File: config.mk
export PLATFORM = ihp-sg13g2
export DESIGN_NAME = rbm_vote_decoder
export DESIGN_NICKNAME = d
export VERILOG_FILES = /design/src/rtl/rbm_vote_decoder_pkg.sv /design/src/rtl/rbm_vote_decoder_compare.sv /design/src/rtl/rbm_vote_decoder.sv
export SDC_FILE = /design/constraint.sdc
export NUM_CORES = 1
export LEC_CHECK = 0
export BUFFER_PORTS_ARGS = -buffer_cell sg13g2_buf_4
export CAP_MARGIN = 0
export CORE_MARGIN = 20
export CORE_UTILIZATION = 60
export CTS_CLUSTER_DIAMETER = 60
export DETAILED_ROUTE_END_ITERATION = 7
export GPL_ROUTABILITY_DRIVEN = 0
export PLACE_DENSITY = 0.88
export SETUP_SLACK_MARGIN = 0.02
export SLEW_MARGIN = 20
export SYNTH_ARGS = -nofsm -noshare
export SYNTH_HDL_FRONTEND = slang
export SYNTH_SLANG_ARGS = --single-unit
File: constraint.sdc
create_clock -name clock -period 4.6 [get_ports clock]
set_clock_uncertainty 0.2 [all_clocks]
set_input_delay 1.38 -clock clock [delete_from_list [all_inputs] [get_ports clock]]
set_output_delay 1.38 -clock clock [all_outputs]
set_load 0.01 [all_outputs]
File: src/rtl/rbm_vote_decoder_pkg.sv
// rbm_vote_decoder_pkg: shared defaults and FSM state type for the RBM vote decoder.
package rbm_vote_decoder_pkg;
    localparam int OUTPUT_DIM      = 10;
    localparam int W_BITLENGTH     = 12;
    localparam int LABEL_BITLENGTH = 4;
    localparam int MIN_MARGIN      = 2;
    typedef enum logic [1:0] {IDLE, SCAN, HOLD, WAIT_CLR} state_e;
endpackage

File: src/rtl/rbm_vote_decoder_compare.sv
// rbm_vote_decoder_compare: one scan step of the winner search (strict >, so ties keep the lowest index).
// Second-best tracking exists only when MARGIN_CHECK_EN is defined.
module rbm_vote_decoder_compare #(
    parameter int w_bitlength     = 12,
    parameter int label_bitlength = 4
) (
    input  logic [w_bitlength-1:0]     candidate_i,
    input  logic [label_bitlength-1:0] idx_i,
    input  logic [w_bitlength-1:0]     best_i,
    input  logic [label_bitlength-1:0] best_idx_i,
    input  logic [w_bitlength-1:0]     second_i,
    output logic [w_bitlength-1:0]     best_o,
    output logic [label_bitlength-1:0] best_idx_o,
    output logic [w_bitlength-1:0]     second_o
);
    logic gt_best;
    assign gt_best    = candidate_i > best_i;
    assign best_o     = gt_best ? candidate_i : best_i;
    assign best_idx_o = gt_best ? idx_i : best_idx_i;
`ifdef MARGIN_CHECK_EN
    assign second_o   = gt_best ? best_i : (candidate_i > second_i ? candidate_i : second_i);
`else
    assign second_o   = second_i;
`endif
endmodule

File: src/rtl/rbm_vote_decoder.sv
// rbm_vote_decoder: latches RBM vote counters on finish, scans one class per clock for the winner,
// and offers it on a valid/ready handshake. Optional MARGIN_CHECK_EN adds margin/low_conf.
module rbm_vote_decoder
    import rbm_vote_decoder_pkg::*;
#(
    parameter int output_dim      = OUTPUT_DIM,
    parameter int w_bitlength     = W_BITLENGTH,
    parameter int label_bitlength = LABEL_BITLENGTH,
    parameter int min_margin      = MIN_MARGIN
) (
    input  logic                              clock,
    input  logic                              reset_n,
    input  logic                              finish,
    input  logic [output_dim*w_bitlength-1:0] OutputData,
    output logic                              label_valid,
    input  logic                              label_ready,
    output logic [label_bitlength-1:0]        label,
    output logic [w_bitlength-1:0]            label_votes,
    output logic                              no_vote,
    output logic [w_bitlength-1:0]            margin,
    output logic                              low_conf
);
    localparam logic [label_bitlength-1:0] LAST = label_bitlength'(output_dim - 1);

    state_e                       state_q, state_d;
    logic                         finish_q;
    logic [w_bitlength-1:0]       vote_q [output_dim];
    logic [w_bitlength-1:0]       vote_d [output_dim];
    logic [label_bitlength-1:0]   idx_q, idx_d, best_idx_q, best_idx_d, label_q, label_d;
    logic [w_bitlength-1:0]       best_q, best_d, second_q, second_d;
    logic [w_bitlength-1:0]       votes_q, votes_d, margin_q, margin_d;
    logic                         valid_q, valid_d, no_vote_q, no_vote_d, low_conf_q, low_conf_d;
    logic [w_bitlength-1:0]       cmp_best, cmp_second;
    logic [label_bitlength-1:0]   cmp_best_idx;

    rbm_vote_decoder_compare #(
        .w_bitlength    (w_bitlength),
        .label_bitlength(label_bitlength)
    ) u_compare (
        .candidate_i(vote_q[idx_q]),
        .idx_i      (idx_q),
        .best_i     (best_q),
        .best_idx_i (best_idx_q),
        .second_i   (second_q),
        .best_o     (cmp_best),
        .best_idx_o (cmp_best_idx),
        .second_o   (cmp_second)
    );

    always_ff @(posedge clock or negedge reset_n) begin
        if (!reset_n) begin
            state_q    <= IDLE;
            finish_q   <= 1'b0;
            for (int i = 0; i < output_dim; i++) vote_q[i] <= '0;
            idx_q      <= '0;
            best_q     <= '0;
            best_idx_q <= '0;
            second_q   <= '0;
            valid_q    <= 1'b0;
            label_q    <= '0;
            votes_q    <= '0;
            no_vote_q  <= 1'b0;
            margin_q   <= '0;
            low_conf_q <= 1'b0;
        end else begin
            state_q    <= state_d;
            finish_q   <= finish;
            vote_q     <= vote_d;
            idx_q      <= idx_d;
            best_q     <= best_d;
            best_idx_q <= best_idx_d;
            second_q   <= second_d;
            valid_q    <= valid_d;
            label_q    <= label_d;
            votes_q    <= votes_d;
            no_vote_q  <= no_vote_d;
            margin_q   <= margin_d;
            low_conf_q <= low_conf_d;
        end
    end

    always_comb begin
        state_d    = state_q;
        vote_d     = vote_q;
        idx_d      = idx_q;
        best_d     = best_q;
        best_idx_d = best_idx_q;
        second_d   = second_q;
        valid_d    = valid_q;
        label_d    = label_q;
        votes_d    = votes_q;
        no_vote_d  = no_vote_q;
        margin_d   = margin_q;
        low_conf_d = low_conf_q;
        case (state_q)
            IDLE: if (finish && !finish_q) begin
                for (int i = 0; i < output_dim; i++) vote_d[i] = OutputData[i*w_bitlength +: w_bitlength];
                idx_d      = '0;
                best_d     = '0;
                best_idx_d = '0;
                second_d   = '0;
                state_d    = SCAN;
            end
            SCAN: begin
                best_d     = cmp_best;
                best_idx_d = cmp_best_idx;
                second_d   = cmp_second;
                idx_d      = idx_q + 1'b1;
                state_d    = (idx_q == LAST) ? HOLD : SCAN;
            end
            // First HOLD cycle publishes the result; later cycles wait for the consumer.
            HOLD: if (!valid_q) begin
                valid_d   = 1'b1;
                label_d   = best_idx_q;
                votes_d   = best_q;
                no_vote_d = (best_q == '0);
`ifdef MARGIN_CHECK_EN
                margin_d   = best_q - second_q;
                low_conf_d = (best_q - second_q) < w_bitlength'(min_margin);
`endif
            end else if (label_ready) begin
                valid_d = 1'b0;
                state_d = finish ? WAIT_CLR : IDLE;
            end
            WAIT_CLR: state_d = finish ? WAIT_CLR : IDLE;
            default:  state_d = IDLE;
        endcase
    end

    assign label_valid = valid_q;
    assign label       = label_q;
    assign label_votes = votes_q;
    assign no_vote     = no_vote_q;
    assign margin      = margin_q;
    assign low_conf    = low_conf_q;
endmodule

Word level (Yosys, flattened, before mapping). Cells that the tools add are included.

Add/subtract/negate cells: 1. Multiply operators: 0. Div/mod/pow operators: 0. Order comparisons: 2. Eq/ne operators: 8. Shift operators: 0. Muxes and demuxes: 18. Bitwise gates (word level): 2. Reduce and logical (&&, ||, !) cells: 10.

Operator list (count): 12-bit binary-select mux with 4-bit select (1); 12-bit two-way mux (4); 12-bit one-hot mux with 2 select lines (1); 4-bit one-hot mux with 2 select lines (2); 12-bit > comparator (1); 12-bit logical NOT (1); 2-bit two-way mux (5); 4-bit two-way mux (2); 2-bit one-hot mux with 4 select lines (1); 2-bit inequality test (second input constant) (3); 2-bit AND reduction (3); 3-bit AND reduction (2); 5-bit greater-or-equal comparator (second input constant) (1); 4-bit inverter with 5-bit output (1); 4-bit by 1-bit adder with 4-bit output (second input constant) (1); 2-bit == test (second input constant) (2); 4-bit == test (second input constant) (1); 2-bit by 1-bit == test with 1-bit output (second input constant) (1); 2-bit logical NOT (1); 1-bit two-way mux (2); 2-bit by 1-bit inequality test with 1-bit output (second input constant) (1); 2-bit nonzero test (1); 1-bit logical AND (1); 1-bit logical NOT (1); 1-bit inverter (1).

Flip-flop bits (word level): 161. Latch bits: 0. RAM bits: 0. ROM bits: 0. Bits of input ports: 124. Output and inout port bits: 31. Logic and storage cells: 60. Memories kept: 0.

Logic depth before layout (Yosys ltp). Gate-level depths: netlist of the first run.

Depth after elaboration: 7. Depth in mapped cells: 14. Gate-level depth less buffers: 9.

Modules after synthesis. Synthesis of the first run repeated with hierarchy kept, for this count alone.

Cells, all modules: 652. Area, all modules: 15439.4 um2.

Modules (own cells, without submodules): rbm_vote_decoder (instances 1, cells an instance 570, area an instance 14499.6 um2, seq. area each 8475.1 um2); rbm_vote_decoder_compare (instances 1, cells an instance 82, area an instance 939.8 um2, seq. area each 0.0 um2).

Worst setup path after synthesis of the first run. No wires, ideal clock.

Path kind: in2reg. Start: in finish. End: reg best_q[6]. Library setup time: 0.122 ns. Data arrival time: 2.315 ns. Required time: 4.278 ns. Setup slack: 1.963 ns. Stages: 10. Buffers on the path: 3. Cells stage by stage: nand2b_1 > nor3_1 > buf_1 > nor4_1 > o21ai_1 > a21oi_1 > a221oi_1 > buf_8 > buf_16 > mux2_1.

Longest elaborated chain between the ends: 3.

RTL lines: start: declaration (line rbm_vote_decoder.sv:13) `input logic finish,`; 1-bit logical AND (line rbm_vote_decoder.sv:96) `IDLE: if (finish && !finish_q) begin`; 2-bit inequality test (no source line); 3-bit AND reduction (no source line); end signal: assignment (line rbm_vote_decoder.sv:70) `best_q <= best_d;`; end: declaration (line rbm_vote_decoder.sv:30) `logic [w_bitlength-1:0] best_q, best_d, second_q, second_d;`.

No other way between the ends. A chain may end at the register's enable or synchronous reset.

Worst setup path in the final report of the first run.
Start: in finish. End: reg vote_q[96] (netlist bit).

Longest elaborated chain between the ends: 2.

RTL lines: 1-bit logical AND (line rbm_vote_decoder.sv:96); 2-bit AND reduction (no source line); end signal: assignment (line rbm_vote_decoder.sv:68) `vote_q <= vote_d;`; end: declaration (line rbm_vote_decoder.sv:27) `logic [w_bitlength-1:0] vote_q [output_dim];`.

No other way between the ends.

==> reports/qor.yml, run 1 <==
die_width_um: 194
crit_path_end_kind: "flop"
setup.worst_path.class: "primary input to flop"
fmax_ghz: 0.304
routed_wirelength_um: 28200
hold_ws_ns: 0.114
cp.arrival_ns: 3.34
swShare_pct: 24.0
htreeDepth: 5
wl_metal3_um: 12600
worstMarginPinSlew_ns: 0.393
wl_metal2_um: 14800
synthCells: 597
rr_worst_depth: 12
cts_buffer_depth: 3
cts_root_buf: "buf_8"
leakagePower_nw: 522
clk_pin_slew_ns: 0.03
status: "finished, violations left"
synth_area_leaders: "dfrbpq_1 55%, mux2_1 24%, mux4_1 4.8%"
grt_pass1_wl_um: 42900
placed_area_um2: 16200
path_max_fanout: 8
clkPwrFrac_pct: 22.6
p_seq_share_pct: 47.0
tns_ns: 0
synth_warnings: 1
cp-start-kind: "primary input"
yosysUniqueCellTypes: 34
drt.antenna.violating_nets: 0
core_um2: 23200
via_per_inst: 6.60
grt_max_degree: 17
cp_common_cell: "buf_1"
drive_gt1_share_pct: 24.0
final_core_util_pct: 76.2
hold_viol: 0
first_pass_iters: 5
synth-seq-cells: 161
port_buffers: 141
reg2reg_slack_ns: 1.43
hold_class: "flop to flop"
hold_buffers: 0
final_area_um2: 17700
p_per_area_nw_per_um2: 373
grt_overflow: 0
dpl.hpwl_um: 21900
grt_setup_unrepaired: "false"
most-common-layout-cells: "185 x mux2_1, 161 x dfrbpq_1, 141 x buf_4"
area_growth_pct: 24.1
vias: 5331
max_cap_viol_count: 0
grtUsageTotal_pct: 10.3
drv_slew: 0
die_area_um2: 37700
cts_made_buffers: 49
antenna_found_initial: 0
instances_no_fill: 808
top_layer: "Metal5"
drc: 0
synth_top_area_share_pct: 55.3
mappedNetlistArea_um2: 14300
post-route-period-util_pct: 71.5
final_common_cell: "mux2_1"
worst_r2r_startpoint: "idx_q[0]"
slowest_delay_ns: 0.34
postCtsSetupBuffers: 0
placementRows: 40
final_nets: 933
report.final.setup_viol: 0
tap_cells: 0
relSlewSlack_pct: 84.3
hp-start: "vote_q[20]"
top_level_ports: 155
crit_chain: "buf_4, nand2b_1, nor3_1, buf_1, buf_1, buf_1, buf_1, buf_1, mux2_1"
tritoncts: "built"
yosysSeqAreaShare_pct: 55.3
pwr-share-comb_pct: 30.4
drt-initial-drc-count: 329
die_h_um: 194
p_int_mw: 5.01
hold-path-cell-count: 1
metal4_length_um: 881
fin_crit_ns: 3.29
critPathSlowestCell: "nor3_1"
critical_path_required_ns: 4.65
initial_core_util_pct: 61.4
violations: "fanout limit"
wl_per_cell_um: 34.9
cts_resized: 0
switchingPower_mw: 1.59
grt_pass1_vias: 5739
syn_avg_cell_area_um2: 23.9
hold-path-endpoint: "vote_q[20]"
synth_top_flop_cell: "dfrbpq_1"
worstReg2RegEnd: "best_q[2]"
fillers: 822
vdd_drop_max_uv: 7160
yosysTopAreaCell: "dfrbpq_1"
fanout_violations: 1
clkSinkCount: 161
diodes: 0
dp_cells: 758
worstSkewPairLatency_ns: 0.38
-- cell families after synthesis --
group / share of synthesized area, %
compound gates: 3.90
xor+xnor: 0.611
buf+inv: 5.18
flops: 55.3
mux: 28.4
other cells: 0.0509
simple gates: 6.58
-- power groups by stage --
stage                     logic (mW)  clock network (mW)  registers, mW
after global placement          1.92                   0           3.08
after floorplan                 1.74                   0           2.98
after detailed placement        1.96                   0           3.11
final                           2.00                1.49           3.10
after CTS                       1.99                1.50           3.10
after global routing            2.15                1.56           3.16
-- through the flow --
stage                     setup slack, ns  total power, mW
after floorplan                      1.96             4.73
after global placement               1.08             5.00
after detailed placement            0.989             5.07
after CTS                            1.35             6.59
after global routing                 1.21             6.87
final                                1.31             6.59
-- registers in the layout, indices dropped and copies added, names as in the netlist --
| register | cells |
|---|---|
| no_vote | 1 |
| label | 4 |
| best_idx_q | 4 |
| label_valid | 1 |
| vote_q | 120 |
| label_votes | 12 |
| idx_q | 4 |
| state_q | 2 |
| best_q | 12 |
| finish_q | 1 |
-- metal layers --
metal | vias up | GRT usage (%)
Metal5 | - | 0
Metal4 | 2 | 0.227
Metal3 | 152 | 16.0
Metal2 | 2480 | 26.3
Metal1 | 2697 | -
-- synth_stat cells (3+ instances only) --
library cell  number
mux2_1           185
a22oi_1            9
nand3_1           11
or3_1              4
nor3_1             8
nand2_1           11
nor2b_1            6
buf_16             5
dfrbpq_1         161
inv_1              7
o21ai_1           21
buf_8              4
buf_1             44
or2_1              8
a21oi_1           19
nor4_1             3
mux4_1            18
buf_2              5
nand4_1            3
nor2_1            29
a221oi_1           4
nand2b_1           8
and2_1             4
nand3b_1           3
a21o_1             3
xnor2_1            4
-- critical path: cells and delay by family --
kind / cells / cell delay, ns
buffers and inverters: 6 / 1.29
multiplexers: 1 / 0.21
AND/OR/NAND/NOR: 2 / 0.45
-- worst max-delay path by stage --
stage	from	endpoint	slack, ns	depth (start not counted)
floorplan	finish	best_q[6]	1.96	10
global placement	finish	vote_q[84]	1.08	9
detailed placement	finish	vote_q[96]	0.99	9
finish	finish	vote_q[96]	1.31	9
global route	idx_q[0]	best_q[9]	1.21	12
CTS	finish	vote_q[74]	1.35	9
-- cell type report --
type	instances	area, um2	area share [%]
tie	13	94.3	0.533
timing repair buffer	208	2530	14.3
sequential	161	7890	44.6
multi-input combinational	369	5620	31.8
clock inverter	1	5.44	0.0308
inverter	7	38.1	0.215
clock buffer	49	1500	8.50
Power figures use the tool's default switching activity.
==> inputs of run 2 (changes only) <==
- ABC_AREA: not set -> 1
- CORE_UTILIZATION: 60 -> 56
- PLACE_DENSITY: 0.88 -> 0.83
- clock period: 4.6 -> 3.05 ns (I/O delays scaled with it)
==> run 2 against run 1 <==
Effect of this change: the flow still finishes with violations (fanout limit); hold slack worse by 0.019 ns; register-to-register slack worse by 0.93 ns; non-clock buffer count increased by 22; sequential share of layout area decreased by 1.1 points; clock-buffer cell count is the same; first-iteration DRC count increased by 42%; design area increased by 2.5%; critical path depth is 10 higher; synthesized area grew 1.7%; global-route usage rose by 0.36 points; routed wire length increased by 11%; largest cell class unchanged; die area is 7.1% higher.
==> reports/qor.yml, run 2 <==
cp-start-kind: "flop"
cp_common_cell: "nand2_1"
grt_pass1_vias: 6819
critPathSlowestCell: "dfrbpq_1"
hold_viol: 0
mappedNetlistArea_um2: 14500
ys_top_cells_by_count: "161 x dfrbpq_1, 140 x nand2_1, 98 x mux2_1, 76 x nand3_1, 71 x a21oi_1"
violations: "fanout limit"
die_h_um: 201
max_cap_viol_count: 0
grt_max_degree: 17
diodes: 0
slowest_delay_ns: 0.27
tns_ns: 0
fanout_violations: 1
area_growth_pct: 25.1
worstSkewPairLatency_ns: 0.37
grt_pass1_wl_um: 48200
clkSinkCount: 161
wl_per_cell_um: 29.6
tritoncts: "built"
cts_resized: 0
seqCellArea_um2: 7890
fillers: 1089
synth_top_flop_cell: "dfrbpq_1"
multi_input_area_um2: 5630
die_width_um: 201
drt.antenna.violating_nets: 0
report.final.setup_viol: 0
drc: 0
crit_chain: "buf_1, inv_8, nor2_2, buf_1, a21oi_1, nand3_1, nand3_1, nand2_1, o21ai_1, nor2_1, nand2_2, nor2_2, nand2_1, nand2_1, nand2_2, nand2_2, buf_1, nand2_1, nand2_1"
fmax_ghz: 0.392
top_level_ports: 155
rr_worst_depth: 19
vdd_drop_max_uv: 9770
setup_slack_ns: 0.501
grt_setup_unrepaired: "false"
routed_wirelength_um: 31400
postCtsSetupBuffers: 0
leakagePower_nw: 573
yosysMostFrequentCell: "dfrbpq_1"
path_max_fanout: 8
final_nets: 1186
largest_reg_flops: 120
metal4_length_um: 1300
grt_overflow: 0
synthCells: 828
yosysUniqueCellTypes: 30
final_common_cell: "dfrbpq_1"
yosysSeqAreaShare_pct: 54.4
crit_path_end_kind: "flop"
placementRows: 41
wl_metal3_um: 14600
first_pass_iters: 5
hold_buffers: 0
htreeDepth: 5
relSlewSlack_pct: 89.7
synth-seq-cells: 161
drt-initial-drc-count: 467
fin_crit_ns: 2.55
antenna_found_initial: 0
vias: 6450
cts_buffer_depth: 3
synth_area_leaders: "dfrbpq_1 54%, mux2_1 12%, nand2_1 7.0%"
place_ws_ns: 0.532
synth_warnings: 1
syn_avg_cell_area_um2: 17.5
final_core_util_pct: 73.0
setup.worst_path.class: "flop to flop"
core_um2: 24800
tap_cells: 0
largest_register: "vote_q"
initial_core_util_pct: 58.3
synth_top_area_share_pct: 54.4
hold_ws_ns: 0.0954
die_area_um2: 40400
worstMarginPinSlew_ns: 0.258
hold_class: "flop to flop"
cts_made_buffers: 49
most-common-layout-cells: "161 x dfrbpq_1, 142 x buf_4, 140 x nand2_1"
critical_path_required_ns: 3.10
drv_slew: 0
cts_root_buf: "buf_8"
clk_pin_slew_ns: 0.03
yosysTopAreaCell: "dfrbpq_1"
wl_metal2_um: 15400
port_buffers: 141
p_per_area_nw_per_um2: 532
cp.arrival_ns: 2.60
hold-path-cell-count: 2
dpl.hpwl_um: 24500
status: "finished, violations left"
post-route-period-util_pct: 83.6
drive_gt1_share_pct: 20.8
via_per_inst: 6.08
grtUsageTotal_pct: 10.7
run 2: changes by cell type in the layout (fill, tap and decap cells not counted), moves of 10 or more:
cell | before | now
a21oi_1 | 19 | 71
buf_1 | 67 | 86
nor2_1 | 29 | 64
nand2b_1 | 8 | 27
nand3_1 | 11 | 76
inv_1 | 8 | 49
nand2_1 | 11 | 140
nand2_2 | 0 | 18
mux2_1 | 185 | 98
mux4_1 | 18 | 0
o21ai_1 | 21 | 31
run 2: cells by family after synthesis:
| group | share of synthesized area (%) |
|---|---|
| AO/OA/AOI/OAI | 6.62 |
| buffers and inverters | 6.73 |
| AND/OR/NAND/NOR | 19.8 |
| other | 0.0501 |
| XOR/XNOR | 0.100 |
| multiplexers | 12.3 |
| flip-flops | 54.4 |
run 2: power by group:
part           internal, mW  total (mW)  switching, mW
clock                  1.56        2.27          0.710
sequential             4.20        4.58          0.378
combinational          1.23        2.81           1.57
run 2: path summary, 6_finish.rpt:
kind	startpoint	end	slack (ns)
max	idx_q[1]	best_q[3]	0.50
min	label_votes[11]	label_votes[11]	0.1
max reg2reg	idx_q[1]	best_q[3]	0.50
min reg2reg	label_votes[11]	label_votes[11]	0.1
max in group asynchronous	reset_n	vote_q[67]	1.35
min in group asynchronous	reset_n	vote_q[72]	0.71
run 2: metrics by stage:
stage	total power, mW	instance area (um2)	std cells
after floorplan	6.57	14600	840
after global placement	7.26	16600	1011
after detailed placement	7.35	16600	1011
after CTS	9.64	18100	1061
after global routing	10.2	18100	1061
final	9.65	18100	1061
run 2: final cells by class:
type                            instances  area share (%)
Inverter                               52            1.72
Clock inverter                          1          0.0300
Sequential cell                       161            43.5
Multi-Input combinational cell        555            31.0
Clock buffer                           49            8.29
Tie cell                               13           0.520
Timing Repair Buffer                  230            14.9
run 2: worst max-delay path, delay by kind of cell (launching register included):
family | cells | cell delay (ns)
simple gates | 13 | 1.07
buf+inv | 4 | 0.69
compound gates | 2 | 0.19
flops | 1 | 0.27
run 2: metal layers:
metal	GRT usage, %	share of wire, %	up-vias
Metal5	0	0.12	-
Metal4	0.377	4.1	8
Metal3	17.7	47	188
Metal2	25.5	49	2941
Metal1	-	-	3313
==> inputs of run 3 (changes only) <==
- clock period: 3.05 -> 2.5 ns (I/O delays scaled with it)
==> run 3 against run 2 <==
Effect of this change: the flow still finishes with violations (fanout limit); flip-flop and latch count is the same; final cell count is 1.1% higher; worst setup slack worse by 0.28 ns; die area unchanged; sequential share of layout area decreased by 0.33 points; first-iteration DRC count decreased by 14%; sequential power rose by 23%; critical path depth stayed put; core utilization increased by 0.57 points; largest cell class unchanged; largest power group unchanged.
==> reports/qor.yml, run 3 (synthesized netlist as in run 2, its figures left out) <==
initial_core_util_pct: 58.3
multi_input_area_um2: 5630
diodes: 0
tap_cells: 0
max_cap_viol_count: 0
clkPwrFrac_pct: 23.2
htreeDepth: 5
cts_root_buf: "buf_8"
p_per_area_nw_per_um2: 646
pwr-share-comb_pct: 29.3
top_level_ports: 155
tritoncts: "built"
critPathSlowestCell: "dfrbpq_1"
path_max_fanout: 8
most-common-layout-cells: "160 x dfrbpq_1, 146 x buf_4, 140 x nand2_1"
violations: "fanout limit"
die_area_um2: 40400
crit_chain: "buf_2, buf_1, nand3_1, nand2_1, nor2_1, nand2_1, nand3_1, nand3_1, nand2_2, nor2_2, nand2_2, nor2_2, nand2_1, nand2_1, nand2_2, nand2_2, buf_2, nand2_1, nand2_1"
vdd_drop_max_uv: 12000
final_nets: 1198
via_per_inst: 6.04
vias: 6482
dpl.hpwl_um: 24500
clkSinkCount: 161
slowest_delay_ns: 0.25
p_int_mw: 8.57
grt_overflow: 0
path_delay_family: "simple AND/OR/NAND/NOR gates"
critical_path_required_ns: 2.55
final_common_cell: "dfrbpq_1"
fin_crit_ns: 2.28
report.final.setup_viol: 0
antenna_found_initial: 0
grtUsageTotal_pct: 10.5
cts_made_buffers: 49
port_buffers: 141
tns_ns: 0
cts_buffer_depth: 3
clk_pin_slew_ns: 0.03
drive_gt1_share_pct: 22.3
crit_path_end_kind: "flop"
seqCellArea_um2: 7890
hold_class: "flop to flop"
p_seq_share_pct: 47.5
grt_pass1_wl_um: 48100
setup_slack_ns: 0.220
worstMarginPinSlew_ns: 0.295
status: "finished, violations left"
cp_common_cell: "nand2_1"
largest_reg_flops: 120
drt-initial-drc-count: 403
instances_no_fill: 1073
path_buf_inv: 3
grt_pass1_vias: 6859
metal4_length_um: 1420
cp-start-kind: "flop"
fmax_ghz: 0.439
relSlewSlack_pct: 88.2
fanout_violations: 1
fillers: 1058
grt_setup_unrepaired: "false"
wl_per_cell_um: 29.3
grt_max_degree: 17
routed_wirelength_um: 31400
post-route-period-util_pct: 91.2
die_h_um: 201
wl_metal2_um: 15300
dp_cells: 1022
swShare_pct: 27.4
drc: 0
placementRows: 41
core_um2: 24800
place_ws_ns: 0.221
area_growth_pct: 26.1
cp.arrival_ns: 2.33
wl_metal3_um: 14600
worstSkewPairLatency_ns: 0.36
first_pass_iters: 4
setup.worst_path.class: "flop to flop"
die_width_um: 201
leakagePower_nw: 570
drv_slew: 0
switchingPower_mw: 3.24
largest_register: "vote_q"
hold_viol: 0
drt.antenna.violating_nets: 0
==> run 3: cell types whose count changed in the layout (fill, tap and decap cells not counted), sizes merged <==
cell	delta
buf	+12
==> run 3: layer usage <==
metal / up-vias / global-route usage [%] / part of all wire (%)
Metal5: - / 0 / 0.19
Metal4: 6 / 0.0997 / 4.5
Metal3: 222 / 17.5 / 46
Metal2: 2907 / 25.3 / 49
Metal1: 3347 / - / -
==> run 3: power groups by stage <==
stage               sequential, mW  combinational (mW)  clock [mW]
global placement              5.62                3.28           0
floorplan                     5.43                2.59           0
detailed placement            5.63                3.36           0
CTS                           5.62                3.41        2.75
finish                        5.62                3.46        2.74
global route                  5.70                3.83        2.86
==> run 3: per-stage QoR <==
| step | power [mW] | utilization (%) | instance area (um2) | hold slack [ns] |
|---|---|---|---|---|
| 5_1_grt | 12.4 | 73.6 | 18300 | 0.106 |
| 6_report | 11.8 | 73.6 | 18300 | 0.0927 |
| 3_5_place_dp | 8.99 | 67.4 | 16700 | 0.0869 |
| 2_1_floorplan | 8.02 | - | 14600 | 0.0688 |
| 4_1_cts | 11.8 | 73.5 | 18300 | 0.0940 |
| 3_3_place_gp | 8.90 | 67.4 | 16700 | 0.0817 |
==> run 3: final cells by class <==
| class | count | area share (%) |
|---|---|---|
| multi-input combinational | 555 | 30.8 |
| inverter | 52 | 1.71 |
| tie | 13 | 0.516 |
| sequential | 161 | 43.2 |
| clock inverter | 1 | 0.0298 |
| timing repair buffer | 242 | 15.6 |
| clock buffer | 49 | 8.23 |
==> run 3: path summary, 6_finish.rpt <==
| path | startpoint | endpoint | slack, ns | cells past startpoint |
|---|---|---|---|---|
| max | idx_q[0] | best_q[3] | 0.22 | 19 |
| min | vote_q[17] | vote_q[17] | 0.09 | 2 |
| max reg2reg | idx_q[0] | best_q[3] | 0.22 | 19 |
| min reg2reg | vote_q[17] | vote_q[17] | 0.09 | 2 |
| max in group asynchronous | reset_n | vote_q[0] | 1.11 | 4 |
| min in group asynchronous | reset_n | vote_q[80] | 0.52 | 2 |
==> run 3: what timing repair did <==
| item | 4_1_cts | 5_1_grt |
|---|---|---|
| setup buffers | 0 | 1 |
| setup endpoints to repair | 0 | 16 |
| hold buffers | 0 | 0 |
| gates resized for setup | 0 | 3 |
==> run 3: worst register-to-register path: cells and delay by family, from the launching register on <==
kind | cells | stage delay [ns]
buf+inv | 3 | 0.51
flops | 1 | 0.25
simple gates | 16 | 1.23
